<file path="src/rtl/pipe_ctrl_pkg.sv">
// Shared types and constants for the pipeline hazard/forwarding controller.
package pipe_ctrl_pkg;

   typedef enum logic {
      M_IDLE,
      M_WAIT
   } mem_state_e;

   typedef enum logic [1:0] {
      I_IDLE,
      I_PEND,
      I_TAKE,
      I_MASKED
   } irq_state_e;

   typedef enum logic [1:0] {
      FWD_NONE = 2'b00,
      FWD_MEM  = 2'b01,
      FWD_WB   = 2'b10
   } fwd_sel_e;

   localparam int unsigned NUM_BUF    = 4;
   localparam int unsigned BUF_IF_ID  = 0;
   localparam int unsigned BUF_ID_EX  = 1;
   localparam int unsigned BUF_EX_MEM = 2;
   localparam int unsigned BUF_MEM_WB = 3;

endpackage

</file>
<file path="src/rtl/pipe_fwd_mux.sv">
// Per-operand forwarding: match EX source against MEM/WB destinations, MEM wins.
module pipe_fwd_mux
   import pipe_ctrl_pkg::*;
#(
   parameter int unsigned DATA_W   = 32,
   parameter int unsigned REG_AW   = 4,
   parameter int unsigned ZERO_REG = 0
) (
   input  logic [REG_AW-1:0] ex_rs_i,
   input  logic [REG_AW-1:0] mem_rd_i,
   input  logic              mem_reg_wr_i,
   input  logic [DATA_W-1:0] mem_data_i,
   input  logic [REG_AW-1:0] wb_rd_i,
   input  logic              wb_reg_wr_i,
   input  logic [DATA_W-1:0] wb_data_i,
   output logic [1:0]        sel_o,
   output logic [DATA_W-1:0] data_o
);

   logic rs_ok;
   logic mem_hit;
   logic wb_hit;

   assign rs_ok   = (ZERO_REG == 0) || (ex_rs_i != '0);
   assign mem_hit = rs_ok && mem_reg_wr_i && (mem_rd_i == ex_rs_i);
   assign wb_hit  = rs_ok && wb_reg_wr_i && (wb_rd_i == ex_rs_i);

   always_comb begin
      sel_o  = FWD_NONE;
      data_o = '0;
      if (mem_hit) begin
         sel_o  = FWD_MEM;
         data_o = mem_data_i;
      end else if (wb_hit) begin
         sel_o  = FWD_WB;
         data_o = wb_data_i;
      end
   end

endmodule

</file>
<file path="src/rtl/pipe_hazard_ctrl.sv">
// Pipeline control: hazard priority, memory-wait and interrupt-entry FSMs,
// EX operand forwarding and saturating stall/flush counters.
module pipe_hazard_ctrl
   import pipe_ctrl_pkg::*;
#(
   parameter int unsigned DATA_W      = 32,
   parameter int unsigned REG_AW      = 4,
   parameter int unsigned ZERO_REG    = 0,
   parameter int unsigned MEM_TIMEOUT = 15,
   parameter int unsigned CNT_W       = 16
) (
   input  logic              clk,
   input  logic              rst_n,
   input  logic [REG_AW-1:0] id_rs1,
   input  logic [REG_AW-1:0] id_rs2,
   input  logic              id_rs1_used,
   input  logic              id_rs2_used,
   input  logic [REG_AW-1:0] ex_rs1,
   input  logic [REG_AW-1:0] ex_rs2,
   input  logic [REG_AW-1:0] ex_rd,
   input  logic              ex_reg_wr,
   input  logic              ex_is_load,
   input  logic [REG_AW-1:0] mem_rd,
   input  logic              mem_reg_wr,
   input  logic              mem_is_load,
   input  logic [DATA_W-1:0] mem_alu_data,
   input  logic [DATA_W-1:0] mem_load_data,
   input  logic [REG_AW-1:0] wb_rd,
   input  logic              wb_reg_wr,
   input  logic [DATA_W-1:0] wb_data,
   input  logic              mem_req,
   input  logic              mem_valid,
   input  logic              branch_miss,
   input  logic              id_redirect,
   input  logic              alert,
   input  logic              reti,
   output logic [3:0]        stall,
   output logic [3:0]        flush,
   output logic              pc_hold,
   output logic [1:0]        rs1_fwd_sel,
   output logic [1:0]        rs2_fwd_sel,
   output logic [DATA_W-1:0] rs1_fwd_data,
   output logic [DATA_W-1:0] rs2_fwd_data,
   output logic              irq_take,
   output logic              irq_masked,
   output logic              mem_err,
   output logic [CNT_W-1:0]  stall_cnt,
   output logic [CNT_W-1:0]  flush_cnt
);

   localparam int unsigned TW = $clog2(MEM_TIMEOUT + 1);

   mem_state_e        mem_state_q, mem_state_d;
   irq_state_e        irq_state_q, irq_state_d;
   logic [TW-1:0]     tmo_q, tmo_d, tmo_inc;
   logic              mem_err_q, mem_err_d;
   logic              irq_take_q, irq_take_d;
   logic              pending_q, pending_d;
   logic [CNT_W-1:0]  stall_cnt_q, flush_cnt_q;
   logic              mem_wait;
   logic              load_use;
   logic              rd_ok;
   logic [DATA_W-1:0] mem_data;

   // ---------------- forwarding ----------------
   assign mem_data = mem_is_load ? mem_load_data : mem_alu_data;

   pipe_fwd_mux #(.DATA_W(DATA_W), .REG_AW(REG_AW), .ZERO_REG(ZERO_REG)) u_fwd_rs1 (
      .ex_rs_i      (ex_rs1),
      .mem_rd_i     (mem_rd),
      .mem_reg_wr_i (mem_reg_wr),
      .mem_data_i   (mem_data),
      .wb_rd_i      (wb_rd),
      .wb_reg_wr_i  (wb_reg_wr),
      .wb_data_i    (wb_data),
      .sel_o        (rs1_fwd_sel),
      .data_o       (rs1_fwd_data)
   );

   pipe_fwd_mux #(.DATA_W(DATA_W), .REG_AW(REG_AW), .ZERO_REG(ZERO_REG)) u_fwd_rs2 (
      .ex_rs_i      (ex_rs2),
      .mem_rd_i     (mem_rd),
      .mem_reg_wr_i (mem_reg_wr),
      .mem_data_i   (mem_data),
      .wb_rd_i      (wb_rd),
      .wb_reg_wr_i  (wb_reg_wr),
      .wb_data_i    (wb_data),
      .sel_o        (rs2_fwd_sel),
      .data_o       (rs2_fwd_data)
   );

   // ---------------- load-use ----------------
   assign rd_ok    = (ZERO_REG == 0) || (ex_rd != '0);
   assign load_use = ex_is_load && ex_reg_wr && rd_ok &&
                     ((id_rs1_used && (id_rs1 == ex_rd)) ||
                      (id_rs2_used && (id_rs2 == ex_rd)));

   // ---------------- memory-wait FSM ----------------
   // The cycle after a timeout ignores mem_req so the abandoned access
   // releases the pipeline even if the requester has not yet dropped it.
   always_comb begin
      mem_state_d = mem_state_q;
      tmo_d       = tmo_q;
      mem_err_d   = 1'b0;
      mem_wait    = 1'b0;
      tmo_inc     = tmo_q + TW'(1);
      unique case (mem_state_q)
         M_IDLE: begin
            if (mem_req && !mem_valid && !mem_err_q) begin
               mem_wait = 1'b1;
               if (tmo_inc == TW'(MEM_TIMEOUT)) begin
                  mem_err_d = 1'b1;
                  tmo_d     = '0;
               end else begin
                  mem_state_d = M_WAIT;
                  tmo_d       = tmo_inc;
               end
            end
         end
         M_WAIT: begin
            if (mem_valid) begin
               mem_state_d = M_IDLE;
               tmo_d       = '0;
            end else begin
               mem_wait = 1'b1;
               if (tmo_inc == TW'(MEM_TIMEOUT)) begin
                  mem_state_d = M_IDLE;
                  mem_err_d   = 1'b1;
                  tmo_d       = '0;
               end else begin
                  tmo_d = tmo_inc;
               end
            end
         end
      endcase
   end

   // ---------------- interrupt-entry FSM ----------------
   always_comb begin
      irq_state_d = irq_state_q;
      pending_d   = pending_q;
      unique case (irq_state_q)
         I_IDLE: begin
            if (alert || pending_q) irq_state_d = I_PEND;
         end
         I_PEND: begin
            if (!mem_wait && !branch_miss) irq_state_d = I_TAKE;
         end
         I_TAKE: begin
            pending_d   = 1'b0;
            irq_state_d = I_MASKED;
         end
         I_MASKED: begin
            if (alert) pending_d = 1'b1;
            if (reti) irq_state_d = I_IDLE;
         end
      endcase
      irq_take_d = (irq_state_d == I_TAKE);
   end

   assign irq_masked = (irq_state_q == I_TAKE) || (irq_state_q == I_MASKED);
   assign irq_take   = irq_take_q;
   assign mem_err    = mem_err_q;

   // ---------------- hazard priority ----------------
   always_comb begin
      stall   = '0;
      flush   = '0;
      pc_hold = 1'b0;
      if (!rst_n) begin
         flush   = '1;
         pc_hold = 1'b1;
      end else if (mem_wait) begin
         stall   = '1;
         pc_hold = 1'b1;
      end else if (branch_miss || irq_take_q) begin
         flush[BUF_IF_ID] = 1'b1;
         flush[BUF_ID_EX] = 1'b1;
      end else if (load_use) begin
         pc_hold          = 1'b1;
         stall[BUF_IF_ID] = 1'b1;
         flush[BUF_ID_EX] = 1'b1;
      end else if (id_redirect) begin
         flush[BUF_IF_ID] = 1'b1;
      end
   end

   // ---------------- state and counters ----------------
   always_ff @(posedge clk or negedge rst_n) begin
      if (!rst_n) begin
         mem_state_q <= M_IDLE;
         irq_state_q <= I_IDLE;
         tmo_q       <= '0;
         mem_err_q   <= 1'b0;
         irq_take_q  <= 1'b0;
         pending_q   <= 1'b0;
         stall_cnt_q <= '0;
         flush_cnt_q <= '0;
      end else begin
         mem_state_q <= mem_state_d;
         irq_state_q <= irq_state_d;
         tmo_q       <= tmo_d;
         mem_err_q   <= mem_err_d;
         irq_take_q  <= irq_take_d;
         pending_q   <= pending_d;
         if (pc_hold && (stall_cnt_q != '1)) stall_cnt_q <= stall_cnt_q + CNT_W'(1);
         if ((flush != '0) && (flush_cnt_q != '1)) flush_cnt_q <= flush_cnt_q + CNT_W'(1);
      end
   end

   assign stall_cnt = stall_cnt_q;
   assign flush_cnt = flush_cnt_q;

endmodule

</file>
<file path="config.mk">
export PLATFORM = asap7
export DESIGN_NAME = pipe_hazard_ctrl
export DESIGN_NICKNAME = d
export VERILOG_FILES = /design/src/rtl/pipe_ctrl_pkg.sv /design/src/rtl/pipe_fwd_mux.sv /design/src/rtl/pipe_hazard_ctrl.sv
export SDC_FILE = /design/constraint.sdc
export NUM_CORES = 1
export LEC_CHECK = 0
export BUFFER_PORTS_ARGS = -buffer_cell BUFx2_ASAP7_75t_R
export CAP_MARGIN = 20
export CORE_ASPECT_RATIO = 1.1
export CORE_UTILIZATION = 46
export CORNER = BC
export DETAILED_ROUTE_END_ITERATION = 16
export HOLD_SLACK_MARGIN = 6.0
export PLACE_DENSITY = 0.9
export SYNTH_ARGS = -nofsm -noshare
export SYNTH_HDL_FRONTEND = slang
export SYNTH_SLANG_ARGS = --single-unit
</file>
<file path="constraint.sdc">
# times in ps, capacitances in fF
create_clock -name clk -period 270 [get_ports clk]
set_input_delay 54 -clock clk [delete_from_list [all_inputs] [get_ports clk]]
set_output_delay 54 -clock clk [all_outputs]
set_load 0.5 [all_outputs]
</file>
==> results.cfg <==
[clock_network]
cts.htree.levels = 2
clk_latency_ps = 43
clk_pin_slew_ps = 19
cts-root-buf = BUFx4
cts_tree = built
cts_hold_buf = 0
clock_sinks = 42
clk_path_buf_depth = 2
cts_inserted_buffers = 5

[yosys]
synth_comb_area_leader = compound AO/OA/AOI/OAI gates
synth_fa_ha_area_frac = 0
synth-async-reset-ratio = 1.00
synthSimpleGateAreaFrac = 0.203
ys_types = 33
ys_ff_latch = 42
synthesis.instances = 417
ys_seq_area_frac = 0.296
yosys.area.top_type = DFFASRHQNx1
synth_ff_type = DFFASRHQNx1
yosys.area.top_type_share = 0.296
yosys_warnings = 1
synth_compound_area_frac = 0.280
synth_area_leaders = DFFASRHQNx1 (30%), AO22x1 (16%), XNOR2x2 (9.9%)
avgSynthCellArea_um2 = 0.129
synth_area_um2 = 53.7
synth_xor_area_frac = 0.131

[timing]
worst_pin_slew_ps = 72.8
finalSetupViolCount = 27
slew-limit-headroom = 0.773
slew_violations = 0
skew_ps = 2.87
finalCritPeriodShare = 1.02
rsz0062_at_grt = true
min_period_ps = 276
hold_violations = 0
clock.fmax_ghz = 3.62
worst_slack_ps = -6.03

[finish]
n_fill_cell = 568
diodes = 0
nNetsFinal = 846
fin_cells = 790
fin_area_um2 = 76.8
multiInputGateArea_um2 = 33.0
layout_common_cells = BUFx2 (242), AO22x1 (63), INVx1 (60), DFFASRHQNx1 (42), TIEHIx1 (42)
final_common_cell = BUFx2
syn_to_final_growth_pct = 42.9
layout-drive-gt1-share = 0.528
regArea_um2 = 15.9

[die]
rows = 41
io_pins = 251
initial_core_util = 0.473
dieArea_um2 = 164
fp.coreArea_um2 = 114
die_width_um = 12.3
die-height_um = 13.3

[power]
power_mw = 1.17
ir_drop_v = 0.0100
p_leak_nw = 45.2
power.density_nw_per_um2 = 15200

[detailed_routing]
avgViaCountPerCell = 6.84
wirelength_mm = 1.64
drt_iter0_drc = 74
drc = 0
post_drt_wl_per_cell_um = 2.08
via_count = 5403
dr.pass1.iters = 3
postRouteAntennaNets = 0

[critical_path]
path_cells = BUFx3 -> XNOR2x2 -> OA211x2 -> AND3x1 -> INVx1 -> AND4x2 -> BUFx6f -> AO22x1 -> BUFx2
critPathLaunchType = primary input
rr_worst_depth = 6
critPathKind = in -> out
worst_r2r_startpoint = stall_cnt[0]
critical_path_required_ps = 216
r2r_slack_ps = 23
end_kind = primary output
critical-path-max-stage-delay_ps = 33
crit_path_max_fanout = 11
slowest_stage = AND4x2
crit_path_end = rs1_fwd_data[31]
worst_ep_arrival_time_ps = 222
cp-startpoint = mem_rd[2]
r2r_end = stall_cnt[9]

[flow_run]
drv_cap = 0

[global_route]
grt_start_max_net_pins = 34
grt_first_pass_wirelength_mm = 2.51
grt_pass1_vias = 5255
gr-total-overflow = 0
grt_util_all_layers = 0.116

[place]
gp_congestion = 0.626
io_buffers = 250
hpwl_mm = 1.37
placed_cell_area_um2 = 75.4
dp_cells = 778

[outcome]
violations = negative setup slack
status = finished, violations left

[min_path]
hold_path.class = in -> async
==> worst min path at each step <==
stage | startpoint | to | slack [ps] | cells after the start
2_1_floorplan | rst_n | flush_cnt[0] | 37 | 0
3_3_place_gp | stall_cnt[15] | stall_cnt[15] | 40 | 1
3_5_place_dp | stall_cnt[15] | stall_cnt[15] | 41 | 1
4_1_cts | rst_n | irq_take | 12 | 1
5_1_grt | rst_n | irq_take | 12 | 1
6_report | rst_n | mem_state_q | 12 | 1
==> Yosys cell counts (2+ instances only) <==
| cell type | number |
|---|---|
| OR4x1 | 15 |
| XNOR2x2 | 33 |
| OA211x2 | 2 |
| OA21x2 | 8 |
| AOI22x1 | 2 |
| INVx1 | 61 |
| OR2x2 | 2 |
| AO22x1 | 64 |
| AND5x1 | 2 |
| OA222x2 | 2 |
| OR5x1 | 3 |
| DFFASRHQNx1 | 42 |
| AND4x1 | 10 |
| NAND2x1 | 4 |
| AND2x2 | 38 |
| AND3x2 | 5 |
| BUFx2 | 25 |
| OAI21x1 | 6 |
| NOR2x1 | 9 |
| AND3x1 | 11 |
| XNOR2x1 | 9 |
| OR3x1 | 14 |
| AOI21x1 | 4 |
| AO21x1 | 37 |
==> layer usage <==
metal,track usage,up-vias,wire length (µm)
M1,-,1989,-
M2,0.212,2723,439
M3,0.227,529,774
M4,0.0736,162,277
M5,0.0615,0,150
M6,0,0,0
M7,0,-,0
==> report_power, final <==
part	internal [mW]	switching, mW
clock network	0.0516	0.0839
registers	0.365	0.112
logic	0.341	0.217
==> critical path, delay by kind of cell <==
family	cells	cell delay [ps]
buf+inv	4	50
compound gates	2	44
xor+xnor	1	23
simple gates	2	47
==> registers in the layout, indices dropped and copies added (netlist names) <==
signal / cells
stall_cnt: 16
tmo_q: 4
irq_take: 1
flush_cnt: 16
mem_err: 1
pending_q: 1
mem_state_q: 1
irq_state_q: 2
==> per-stage QoR <==
stage | TNS, ps | setup WS, ps | util | hold slack (ps)
3_5_place_dp | -5.96 | -3.46 | 0.664 | 41.1
6_report | -87.4 | -6.03 | 0.676 | 12.3
5_1_grt | -100 | -5.86 | 0.676 | 11.7
4_1_cts | -43.0 | -3.02 | 0.672 | 12.0
3_3_place_gp | 0 | 0.605 | 0.664 | 39.7
2_1_floorplan | 0 | 20.1 | - | 37.1
==> repair_timing <==
action | CTS | global route
setup buffers | 1 | 1
pin swaps | 2 | 2
setup endpoints to repair | 25 | 33
resized for setup | 2 | 15
cloned | 1 | 1
==> logic make-up (layout without fill, tap and decap cells) <==
| group | after synthesis | after routing |
|---|---|---|
| compound gates | 128 | 128 |
| simple gates | 116 | 116 |
| buf+inv | 87 | 337 |
| xor+xnor | 43 | 43 |
| flops | 42 | 42 |
| other cells | 1 | 42 |
==> final cells by class <==
| type | instances | area share |
|---|---|---|
| inverters | 61 | 0.0349 |
| multi-input cells | 287 | 0.430 |
| clock buffers | 5 | 0.00665 |
| well taps | 82 | 0.0311 |
| flip-flops and latches | 42 | 0.207 |
| clock inverters | 3 | 0.00323 |
| repair buffers | 268 | 0.262 |
| tie cells | 42 | 0.0239 |
(Power assumes the default switching activity.)
